## config.mk

```make
export PLATFORM = asap7
export DESIGN_NAME = param_ctrl_unit
export DESIGN_NICKNAME = d
export VERILOG_FILES = /design/src/rtl/param_ctrl_unit.sv
export SDC_FILE = /design/constraint.sdc
export NUM_CORES = 1
export LEC_CHECK = 0
export BUFFER_PORTS_ARGS = -buffer_cell BUFx2_ASAP7_75t_R
export CORE_MARGIN = 1
export CORE_UTILIZATION = 48
export CORNER = BC
export DETAILED_ROUTE_END_ITERATION = 8
export PLACE_DENSITY = 0.77
export SYNTH_ARGS = -nofsm -noshare
export SYNTH_HDL_FRONTEND = slang
export SYNTH_SLANG_ARGS = --single-unit
export TNS_END_PERCENT = 1
```

## constraint.sdc

```tcl
# times in ps, capacitances in fF
create_clock -name clk -period 180 [get_ports clk]
set_input_delay 27 -clock clk [delete_from_list [all_inputs] [get_ports clk]]
set_output_delay 27 -clock clk [all_outputs]
set_load 0.5 [all_outputs]
```

## src/rtl/param_ctrl_unit.sv

```systemverilog
// Handshake-driven sequencer for the accumulator/bus datapath: latches one instruction
// per start, steps it through T0..Tk and pulses done (with illegal on a bad instruction).

// Per-register slot: bus select and load strobe for register IDX.
module pcu_reg_slot #(
  parameter int RIW = 2,
  parameter int IDX = 0
) (
  input  logic           src_rs,
  input  logic           src_rd,
  input  logic           ld_rd,
  input  logic [RIW-1:0] rd,
  input  logic [RIW-1:0] rs,
  output logic           sel,
  output logic           ld
);
  logic hit_rd, hit_rs;
  assign hit_rd = (32'(rd) == IDX);
  assign hit_rs = (32'(rs) == IDX);
  assign sel    = (src_rs && hit_rs) || (src_rd && hit_rd);
  assign ld     = ld_rd && hit_rd;
endmodule

module param_ctrl_unit #(
  parameter int NREG = 4,
  parameter int SC_W = 2,
  parameter int RIW  = $clog2(NREG)
) (
  input  logic                 clk,
  input  logic                 rst,
  input  logic                 start,
  input  logic [3+2*RIW:0]     instr,
  output logic                 busy,
  output logic                 done,
  output logic                 illegal,
  output logic [2**SC_W-1:0]   T,
  output logic [NREG+1:0]      sel_A,
  output logic [NREG-1:0]      ld,
  output logic                 LD_AC,
  output logic                 LD_outr,
  output logic [1:0]           alu_op
);
  localparam int TW = 2**SC_W;
  localparam int IW = 4 + 2*RIW;

  typedef enum logic [1:0] {IDLE, EXEC, DONE} state_t;
  typedef enum logic [2:0] {SRC_NONE, SRC_RS, SRC_RD, SRC_AC, SRC_EXT} src_t;

  state_t         state, state_nx;
  logic [SC_W-1:0] sc, sc_nx, last;
  logic [IW-1:0]  ir, ir_nx;

  logic [3:0]     opcode;
  logic [RIW-1:0] rd, rs;
  logic           bad, act;
  src_t           src;
  logic           ld_rd;
  logic           ld_ac;
  logic           ld_out;
  logic [1:0]     alu;

  assign opcode = ir[IW-1 -: 4];
  assign rd     = ir[2*RIW-1 -: RIW];
  assign rs     = ir[RIW-1:0];

  // Index check only bites when NREG is not a power of two.
  assign bad  = (opcode > 4'd8) || (32'(rd) >= NREG) || (32'(rs) >= NREG);
  assign last = bad ? '0 : ((opcode == 4'd8) ? SC_W'(3) : SC_W'(1));

  always_ff @(posedge clk or negedge rst) begin
    if (!rst) begin
      state <= IDLE;
      sc    <= '0;
      ir    <= '0;
    end else begin
      state <= state_nx;
      sc    <= sc_nx;
      ir    <= ir_nx;
    end
  end

  always_comb begin
    state_nx = state;
    sc_nx    = sc;
    ir_nx    = ir;
    case (state)
      IDLE: if (start) begin
        state_nx = EXEC;
        ir_nx    = instr;
        sc_nx    = '0;
      end
      EXEC: begin
        if (sc == last) state_nx = DONE;
        else            sc_nx    = sc + SC_W'(1);
      end
      DONE:    state_nx = IDLE;
      default: state_nx = IDLE;
    endcase
  end

  // Step decode; T0 is decode-only, so nothing is driven while sc is zero.
  always_comb begin
    src    = SRC_NONE;
    ld_rd  = 1'b0;
    ld_ac  = 1'b0;
    ld_out = 1'b0;
    alu    = 2'b00;
    act    = (state == EXEC) && !bad && (sc != '0);
    if (act) begin
      case (opcode)
        4'd1: if (sc == SC_W'(1)) begin src = SRC_RS;  ld_rd  = 1'b1; end
        4'd2: if (sc == SC_W'(1)) begin src = SRC_RS;  ld_ac  = 1'b1; end
        4'd3: if (sc == SC_W'(1)) begin src = SRC_AC;  ld_rd  = 1'b1; end
        4'd4: if (sc == SC_W'(1)) begin src = SRC_RS;  ld_ac  = 1'b1; alu = 2'b01; end
        4'd5: if (sc == SC_W'(1)) begin src = SRC_RS;  ld_ac  = 1'b1; alu = 2'b10; end
        4'd6: if (sc == SC_W'(1)) begin src = SRC_EXT; ld_rd  = 1'b1; end
        4'd7: if (sc == SC_W'(1)) begin src = SRC_AC;  ld_out = 1'b1; end
        4'd8: begin
          if (sc == SC_W'(1)) begin src = SRC_RS; ld_ac = 1'b1; end
          if (sc == SC_W'(2)) begin src = SRC_RD; ld_ac = 1'b1; alu = 2'b01; end
          if (sc == SC_W'(3)) begin src = SRC_AC; ld_rd = 1'b1; end
        end
        default: ;
      endcase
    end
  end

  for (genvar i = 0; i < NREG; i++) begin : g_reg
    pcu_reg_slot #(.RIW(RIW), .IDX(i)) u_slot (
      .src_rs (src == SRC_RS),
      .src_rd (src == SRC_RD),
      .ld_rd  (ld_rd),
      .rd     (rd),
      .rs     (rs),
      .sel    (sel_A[i]),
      .ld     (ld[i])
    );
  end

  assign sel_A[NREG]   = (src == SRC_AC);
  assign sel_A[NREG+1] = (src == SRC_EXT);
  assign LD_AC   = ld_ac;
  assign LD_outr = ld_out;
  assign alu_op  = alu;
  assign busy    = (state == EXEC);
  assign done    = (state == DONE);
  assign illegal = (state == DONE) && bad;
  assign T       = (state == EXEC) ? (TW'(1) << sc) : '0;
endmodule

```

==> key figures, run 1 <==
Timing
  – Final Hold Viols: 0
  – Final WS setup: -42.87 ps
  – Fmax: 4487 MHz
  – Final max-slew violation count: 0
  – Slew HR: 0.8627
  – Max Clock Skew: 1.951 ps
  – Final setup violation count: 19
  – Min Tclk post-route: 222.9 ps
  – Hold WS: 7.161 ps
  – Period utilisation layout: 1.238
  – RSZ-0062 raised after global routing: yes
  – Worst-Margin Slew: 43.95 ps

Detailed routing
  – M3 routed WL: 197 µm
  – Routed WL per cell: 1.603 µm
  – Drt first pass iters: 2
  – Wl on M2: 126 µm
  – Post-route ant nets: 0
  – Routed WL: 375 µm
  – Detailed Route Iter0 Violations: 7
  – M4 WL: 38 µm
  – Avg Vias per Cell: 6.188
  – DRC: 0
  – Via count: 1,448

Floorplan
  – Die Span Y: 7.698 µm
  – # rows: 20
  – Die Footprint: 59.26 µm²
  – Initial Util: 0.5090
  – Core Area: 30.62 µm²
  – # IOs: 32
  – Chip Width: 7.698 µm

Finish
  – Final Instance Count excl. Fillers: 234
  – Most common cell after layout, fill and taps aside: BUFx3
  – P&R area growth vs syn: 40.69%
  – Post-route cell area: 21.93 µm²
  – Filler cell count: 165
  – Leading cell types in the layout, fill and taps excluded: BUFx3 (35), BUFx2 (27), AO21x1 (13)
  – Finished Core Util: 0.7162
  – Share of layout cells above drive strength 1: 0.5052
  – N_diodes: 0
  – Post-layout nets: 206

Critical path
  – WP data arrival: 196 ps
  – FF-to-FF path depth: 6
  – Crit path kind: flip-flop to primary output
  – Startpoint Class: flip-flop
  – Crit end category: primary output
  – Max Fanout on Critical Path: 5
  – Worst EP required: 153 ps

Power and ir drop
  – Pwr dens: 48,610 nW/µm²
  – Max IR drop VDD: 0.02174 V
  – Total chip power: 1.066 mW
  – Leak pwr: 13.38 nW

Outcome
  – Failing checks: negative setup slack
  – Outcome: finished, violations left

CTS
  – Clk slew on worst S/H paths: 17 ps
  – Worst-Skew Late Latency: 31 ps
  – Num CTS Buffers: 3
  – CTS Sinks: 12
  – Root Driver: BUFx2
  – Maximum clock insertion buffer count: 2
  – CTS tree: built
  – H-tree depth: 1
  – Total setup buffers inserted after CTS: 0

Synth
  – Avg Inst Size Synth: 0.1190 µm²
  – Seq cells post-synth: 12
  – Synthesized area: 15.59 µm²
  – Register area share after synthesis: 0.2919
  – Area contributors post-synth: DFFASRHQNx1 (29%), AO21x1 (7.3%), AND2x2 (6.7%)
  – Syn Inst Count: 131
  – Synth top area share: 0.2919
  – Area leader, netlist: DFFASRHQNx1
  – Warnings from Yosys: 1
  – Unique cell type count in the Yosys netlist: 28

Worst hold path
  – Hold path depth: 2
  – Min-delay worst type: input pin to flip-flop

GRT
  – Gr ovfl total: 0
  – Vias in the first global route: 1,442
  – Global Route Usage Sum: 0.08269
  – First-pass GRT wire length: 629 µm
  – Pin count of the biggest net entering global routing: 13

Place
  – Port Buf Inserts: 31
  – Hpwl dp: 303.4 µm
  – DP Cell Count: 229
  – RePlAce Congestion: 0.4794
  – Dpl cell area: 21.13 µm²

Flow run
  – Max_cap viols: 0
==> layer usage <==
layer | share of wire | global-route usage | vias up
M1 | - | - | 569
M2 | 0.34 | 0.1611 | 765
M3 | 0.53 | 0.1842 | 98
M4 | 0.10 | 0.02191 | 16
M5 | 0.032 | 0.03102 | 0
M6 | 0 | 0 | 0
M7 | 0 | 0 | -
==> power by group <==
part / internal (mW) / leakage (nW) / switching, mW
clock: 0.0472 / 0.283 / 0.0350
sequential: 0.162 / 1.36 / 0.0486
combinational: 0.402 / 11.7 / 0.372
==> per-stage QoR <==
step	setup WS (ps)	TNS (ps)
after floorplan	-11.47	-55.40
after global placement	-2.807	-13.21
after detailed placement	-6.313	-32.25
after CTS	-42.20	-543.0
after global routing	-47.99	-656.9
final	-42.87	-559.3
==> cells by family after synthesis <==
logic type             after synthesis  share of synthesized area
flip-flops                          12                     0.2919
other                                1                   0.002806
XOR/XNOR                             1                    0.01029
buffers and inverters               29                     0.1225
AND/OR/NAND/NOR                     54                     0.3330
AO/OA/AOI/OAI                       34                     0.2395
==> registers in the layout, summed over array words and instances (netlist names) <==
register	count
ir	8
sc	2
state	2
==> worst paths after layout <==
path                                from  endpoint  slack [ps]
worst min register to register     ir[1]     ir[1]          51
worst max-delay path               ir[4]  sel_A[2]         -43
worst max register to register     ir[4]     sc[0]          -7
worst min-delay path            instr[3]     ir[3]           7
min in group asynchronous            rst  state[0]           8
max in group asynchronous            rst     ir[2]         161
==> cell type report <==
cell class	instances	area (µm²)	share of cell area
Sequential cell	12	4.549	0.2074
Inverter	13	0.6124	0.02793
Tie cell	12	0.5249	0.02394
Tap cell	40	1.166	0.05319
Clock buffer	4	0.3937	0.01795
Multi-Input combinational cell	89	9.142	0.4169
Timing Repair Buffer	64	5.540	0.2527
==> Yosys cell counts <==
master / count
OR2x2: 3
OAI22x1: 1
OA21x2: 1
AOI21x1: 2
TIEHIx1: 1
AND3x1: 9
BUFx6f: 2
AO32x1: 6
AO21x1: 13
OR2x6: 1
OAI21x1: 3
INVx1: 13
BUFx3: 2
OA31x2: 1
NOR2x1: 7
AND5x1: 2
AND2x2: 12
BUFx2: 12
OA211x2: 6
DFFASRHQNx1: 12
AND4x1: 8
OR4x1: 1
AND3x4: 1
XNOR2x2: 1
AOI22x1: 1
NAND3x1: 1
OR3x1: 3
NAND2x1: 6
==> worst max-delay path: stages (launching register included) <==
cell and delay, ps:
DFFASRHQNx1 53, AND3x4 26, OR2x6 20, OA211x2 30, AO32x1 23, BUFx2 13
==> repair_timing <==
action | in CTS | in global routing
endpoints found under the setup margin | 20 | 21
hold buffers | 1 | 0
pin swaps | 8 | 1
gates resized for setup | 13 | 2
endpoints found under the hold margin | 12 | 0
No activity file was read; power rests on OpenSTA's default activity.
==> run 2, diff against run 1 <==
==> constraint.sdc (replaced) <==
# times in ps, capacitances in fF
create_clock -name clk -period 180 [get_ports clk]
set_input_delay 9 -clock clk [delete_from_list [all_inputs] [get_ports clk]]
set_output_delay 9 -clock clk [all_outputs]
set_load 0.5 [all_outputs]
==> key figures, run 2 (synthesis results as in run 1) <==
CTS
  – CTS tree: built (unchanged)
  – Num CTS Buffers: 3 (unchanged)
  – Maximum clock insertion buffer count: 2 (unchanged)
  – CTS Sinks: 12 (unchanged)
  – Clk slew on worst S/H paths: 17 ps (about the same)
  – Worst-Skew Late Latency: 30 ps (was 31 ps)
  – H-tree depth: 1 (unchanged)
  – Root Driver: BUFx2 (unchanged)

Place
  – Hpwl dp: 279.9 µm (was 303.4 µm)
  – Port Buf Inserts: 31 (unchanged)
  – DP Cell Count: 213 (was 229)
  – RePlAce Congestion: 0.4919 (was 0.4794)
  – Dpl cell area: 19.61 µm² (was 21.13 µm²)

Floorplan
  – Die Span Y: 7.698 µm (unchanged)
  – # rows: 20 (unchanged)
  – Chip Width: 7.698 µm (unchanged)
  – Core Area: 30.62 µm² (unchanged)
  – Initial Util: 0.5090 (unchanged)
  – # IOs: 32 (unchanged)
  – Die Footprint: 59.26 µm² (unchanged)

Finish
  – Filler cell count: 168 (was 165)
  – Storage element area: 4.549 µm² (unchanged)
  – Footprint of the multi-input gates: 9.142 µm² (unchanged)
  – Share of layout cells above drive strength 1: 0.5104 (was 0.5052)
  – Final Instance Count excl. Fillers: 232 (was 234)
  – Largest register FFs: 8 (unchanged)
  – Leading cell types in the layout, fill and taps excluded: BUFx3 (32), BUFx2 (31), AO21x1 (13) (was BUFx3 (35), BUFx2 (27), AO21x1 (13))
  – Post-layout nets: 204 (was 206)
  – P&R area growth vs syn: 38.35% (was 40.69%)
  – Top reg by flops: ir (unchanged)
  – Post-route cell area: 21.56 µm² (was 21.93 µm²)
  – Most common cell after layout, fill and taps aside: BUFx3 (unchanged)
  – N_diodes: 0 (unchanged)
  – Largest registers: ir (8), sc (2), state (2) (unchanged)

Detailed routing
  – Avg Vias per Cell: 6.203 (was 6.188)
  – Drt first pass iters: 3 (was 2)
  – Post-route ant nets: 0 (unchanged)
  – M4 WL: 40 µm (was 38 µm)
  – Top routing layer in use: M5 (unchanged)
  – Detailed Route Iter0 Violations: 39 (was 7)
  – Wl on M2: 125 µm (was 126 µm)
  – DRC: 0 (unchanged)
  – Routed WL per cell: 1.591 µm (was 1.603 µm)
  – M3 routed WL: 188 µm (was 197 µm)
  – Via count: 1,439 (was 1,448)
  – Routed WL: 369 µm (was 375 µm)

Power and ir drop
  – Comb pwr share: 0.713 (was 0.726)
  – Switching Fraction: 0.4382 (was 0.4269)
  – Leak pwr: 12.92 nW (was 13.38 nW)
  – Pwr dens: 47,590 nW/µm² (was 48,610 nW/µm²)
  – P_int: 0.5766 mW (was 0.6109 mW)
  – Max IR drop VDD: 0.02041 V (was 0.02174 V)
  – Clock power frac: 0.080 (was 0.077)
  – Total chip power: 1.026 mW (was 1.066 mW)
  – Sequential share of power: 0.207 (was 0.197)
  – Switching power: 0.4497 mW (was 0.4551 mW)

GRT
  – First-pass GRT wire length: 594 µm (was 629 µm)
  – Vias in the first global route: 1,367 (was 1,442)
  – Global Route Usage Sum: 0.07838 (was 0.08269)
  – Pin count of the biggest net entering global routing: 13 (unchanged)
  – Gr ovfl total: 0 (unchanged)

Critical path
  – Buf/Inv on CP: 1 (unchanged)
  – Max Fanout on Critical Path: 5 (unchanged)
  – Critical Path Max Stage Delay: 50 ps (was 53 ps)
  – Crit path kind: flip-flop to primary output (unchanged)
  – Crit path max-delay family: compound AO/OA/AOI/OAI gates (was flip-flops)
  – Reg2Reg Capture Point: sc[0] (unchanged)
  – FF-to-FF path depth: 6 (unchanged)
  – Stages on worst setup path: 5 (unchanged)
  – CP Cell Sequence: AND3x4 -> OR2x6 -> OA211x2 -> AO32x1 -> BUFx3 (was AND3x4 -> OR2x6 -> OA211x2 -> AO32x1 -> BUFx2)
  – Startpoint Class: flip-flop (unchanged)
  – WP data arrival: 196 ps (about the same)
  – CP startpoint: ir[5] (was ir[4])
  – Crit end category: primary output (unchanged)
  – R2R Setup Slk: 8 ps (was -7 ps)
  – Crit path to: sel_A[1] (was sel_A[2])
  – Worst EP required: 171 ps (was 153 ps)
  – Worst reg2reg path startpoint: ir[7] (was ir[4])
  – Crit path max-delay cell type: DFFASRHQNx1 (unchanged)

Timing
  – Max Clock Skew: 1.637 ps (was 1.951 ps)
  – Fmax: 4886 MHz (was 4487 MHz)
  – Hold WS: 1.095 ps (was 7.161 ps)
  – Final max-slew violation count: 0 (unchanged)
  – Final Hold Viols: 0 (unchanged)
  – Slew HR: 0.8559 (was 0.8627)
  – Final setup violation count: 14 (was 19)
  – Final WS setup: -24.66 ps (was -42.87 ps)
  – Period utilisation layout: 1.137 (was 1.238)
  – Min Tclk post-route: 204.7 ps (was 222.9 ps)
  – RSZ-0062 raised after global routing: yes (unchanged)
  – Worst-Margin Slew: 46.11 ps (was 43.95 ps)

Outcome
  – Failing checks: negative setup slack (unchanged)
  – Outcome: finished, violations left (unchanged)

Flow run
  – Max_cap viols: 0 (unchanged)

Worst hold path
  – Min-delay worst type: input pin to asynchronous set/reset pin (was input pin to flip-flop)
-- run 2: power by group through the flow --
| stage | logic [mW] | registers (mW) | clock network, mW |
|---|---|---|---|
| after global routing | 0.759 | 0.216 | 0.0847 |
| after global placement | 0.628 | 0.212 | 0 |
| after floorplan | 0.524 | 0.197 | 0 |
| final | 0.732 | 0.213 | 0.0816 |
| after detailed placement | 0.637 | 0.215 | 0 |
| after CTS | 0.707 | 0.215 | 0.0816 |
-- run 2: cell type report --
| cell class | count | area share |
|---|---|---|
| timing repair buffer | 62 | 0.2380 |
| sequential | 12 | 0.2110 |
| inverter | 13 | 0.03043 |
| multi-input combinational | 89 | 0.4239 |
| clock buffer | 4 | 0.01826 |
| tap | 40 | 0.05409 |
| tie | 12 | 0.02434 |
-- run 2: worst reg2reg max path, stage delays in order (launching register included) --
cell and delay [ps]:
DFFASRHQNx1 53, BUFx3 21, BUFx3 16, OR2x2 18, OA31x2 18, OA211x2 25, OAI21x1 9
-- run 2: stage by stage --
stage	util	worst slack (ps)	setup TNS [ps]
after CTS	0.6929	-22.15	-250.2
final	0.7043	-24.66	-269.3
after detailed placement	0.6405	7.286	0
after floorplan	-	5.901	0
after global placement	0.6405	9.985	0
after global routing	0.7043	-28.88	-352.3
-- run 2: worst min-delay path by stage --
stage,endpoint,slack [ps],start,cells after the start
2_1_floorplan,ir[0],-8,rst,0
3_3_place_gp,ir[7],13,rst,1
3_5_place_dp,state[0],13,rst,1
4_1_cts,ir[5],1,instr[5],3
5_1_grt,ir[2],0.2,instr[2],3
6_report,state[0],1,rst,3
-- run 2: what timing repair did --
action / 4_1_cts / 5_1_grt
setup buffers: 8 / 2
endpoints found under the hold margin: 13 / 2
hold buffers: 3 / 2
setup endpoints to repair: 16 / 17
gates resized for setup: 14 / 2
pin swaps: 8 / 5
-- run 2: routing by layer --
layer  GRT usage  up-vias
M1             -      565
M2        0.1605      760
M3        0.1619       98
M4       0.02686       16
M5       0.03175        0
M6             0        0
M7             0        -
==> run 3, diff against run 2 <==
- SKIP_CTS_REPAIR_TIMING: unset -> 1
==> key figures, run 3 (synthesis results as in run 1) <==
Outcome
  – Outcome: finished, violations left (unchanged)
  – Failing checks: negative setup slack (unchanged)

Floorplan
  – Core Area: 30.62 µm² (unchanged)
  – Die Span Y: 7.698 µm (unchanged)
  – Chip Width: 7.698 µm (unchanged)
  – # IOs: 32 (unchanged)
  – # rows: 20 (unchanged)
  – Die Footprint: 59.26 µm² (unchanged)
  – Initial Util: 0.5090 (unchanged)

Finish
  – Share of layout cells above drive strength 1: 0.5026 (was 0.5104)
  – Post-route cell area: 21.35 µm² (was 21.56 µm²)
  – Post-layout nets: 201 (was 204)
  – P&R area growth vs syn: 36.95% (was 38.35%)
  – Top reg by flops: ir (unchanged)
  – Largest register FFs: 8 (unchanged)
  – Finished Core Util: 0.6971 (was 0.7043)
  – Final Instance Count excl. Fillers: 229 (was 232)
  – Leading cell types in the layout, fill and taps excluded: BUFx2 (32), BUFx3 (27), AO21x1 (13) (was BUFx3 (32), BUFx2 (31), AO21x1 (13))
  – Largest registers: ir (8), sc (2), state (2) (unchanged)
  – N_diodes: 0 (unchanged)
  – Most common cell after layout, fill and taps aside: BUFx2 (was BUFx3)

Place
  – Hpwl dp: 279.9 µm (unchanged)
  – DP Cell Count: 213 (unchanged)
  – Dpl cell area: 19.61 µm² (unchanged)
  – RePlAce Congestion: 0.4919 (unchanged)
  – Setup Slack @ Placement: 7.286 ps (unchanged)
  – Port Buf Inserts: 31 (unchanged)

Timing
  – RSZ-0062 raised after global routing: yes (unchanged)
  – Worst-Margin Slew: 46.44 ps (was 46.11 ps)
  – Period utilisation layout: 1.148 (was 1.137)
  – Max Clock Skew: 1.651 ps (was 1.637 ps)
  – Final TNS setup: -286.6 ps (was -269.3 ps)
  – Final max-slew violation count: 0 (unchanged)
  – Final Hold Viols: 0 (unchanged)
  – Final setup violation count: 14 (unchanged)
  – Final WS setup: -26.67 ps (was -24.66 ps)
  – Slew HR: 0.8549 (was 0.8559)
  – Fmax: 4839 MHz (was 4886 MHz)
  – Min Tclk post-route: 206.7 ps (was 204.7 ps)

GRT
  – Pin count of the biggest net entering global routing: 13 (unchanged)
  – First-pass GRT wire length: 563 µm (was 594 µm)
  – Vias in the first global route: 1,307 (was 1,367)
  – Gr ovfl total: 0 (unchanged)
  – Global Route Usage Sum: 0.07383 (was 0.07838)

Detailed routing
  – M3 routed WL: 186 µm (was 188 µm)
  – Post-route ant nets: 0 (unchanged)
  – Wl on M2: 119 µm (was 125 µm)
  – M4 WL: 43 µm (was 40 µm)
  – Routed WL per cell: 1.576 µm (was 1.591 µm)
  – Avg Vias per Cell: 6.297 (was 6.203)
  – Detailed Route Iter0 Violations: 32 (was 39)
  – Routed WL: 361 µm (was 369 µm)
  – Drt first pass iters: 3 (unchanged)
  – DRC: 0 (unchanged)
  – Via count: 1,442 (was 1,439)

CTS
  – Num CTS Buffers: 3 (unchanged)
  – Clk slew on worst S/H paths: 17 ps (about the same)
  – CTS Sinks: 12 (unchanged)
  – CTS tree: built (unchanged)
  – Maximum clock insertion buffer count: 2 (unchanged)
  – Worst-Skew Late Latency: 30 ps (about the same)
  – Root Driver: BUFx2 (unchanged)
  – H-tree depth: 1 (unchanged)

Critical path
  – Worst EP required: 171 ps (about the same)
  – Crit end category: primary output (unchanged)
  – Worst reg2reg path startpoint: ir[4] (was ir[7])
  – WP data arrival: 198 ps (was 196 ps)
  – Crit path kind: flip-flop to primary output (unchanged)
  – CP startpoint: ir[4] (was ir[5])
  – Crit path to: sel_A[3] (was sel_A[1])
  – Startpoint Class: flip-flop (unchanged)
  – FF-to-FF path depth: 5 (was 6)
  – R2R Setup Slk: 13 ps (was 8 ps)
  – Max Fanout on Critical Path: 5 (unchanged)
  – Reg2Reg Capture Point: sc[0] (unchanged)

Power and ir drop
  – Max IR drop VDD: 0.02074 V (was 0.02041 V)
  – Pwr dens: 47,390 nW/µm² (was 47,590 nW/µm²)
  – Leak pwr: 12.75 nW (was 12.92 nW)

Worst hold path
  – Min-delay worst type: input pin to asynchronous set/reset pin (unchanged)

Flow run
  – Max_cap viols: 0 (unchanged)
-- run 3: changes by cell type in the layout (fill, tap and decap cells not counted), sizes merged --
cell / before / now
BUF: 66 / 63
-- run 3: worst max-delay path: stages, from the launching register on --
cell	delay, ps
DFFASRHQNx1	50
AND3x4	29
OR2x6	20
OA211x2	31
AO32x1	23
BUFx2	14
-- run 3: power by group --
part / internal, mW / switching, mW
logic: 0.357 / 0.360
registers: 0.162 / 0.0517
clock network: 0.0472 / 0.0341
-- run 3: worst min-delay path by stage --
stage                         from        to  depth (start not counted)
after floorplan                rst     ir[0]                          0
after global placement         rst     ir[7]                          1
after detailed placement       rst  state[0]                          1
after CTS                      rst  state[0]                          1
after global routing      instr[2]     ir[2]                          3
final                          rst  state[0]                          3
-- run 3: metrics by stage --
step                      hold slack [ps]  total power [mW]
after CTS                          -20.98            0.9348
final                              0.9363             1.012
after detailed placement            13.30            0.8523
after global routing               0.1637             1.042
after global placement              13.42            0.8405
after floorplan                    -7.904            0.7213
-- run 3: routing by layer --
metal  vias up  global-route usage  share of wire
M4          16             0.02615           0.12
M6           0                   0              0
M2         762              0.1509           0.33
M7           -                   0              0
M5           0             0.02814          0.033
M3         105              0.1534           0.52
M1         559                   -              -
-- run 3: cell type report --
type	count	area (µm²)
multi-input combinational	89	9.142
tap	40	1.166
inverter	13	0.6561
fill	168	9.273
clock buffer	4	0.3937
timing repair buffer	59	4.913
tie	12	0.5249
sequential	12	4.549
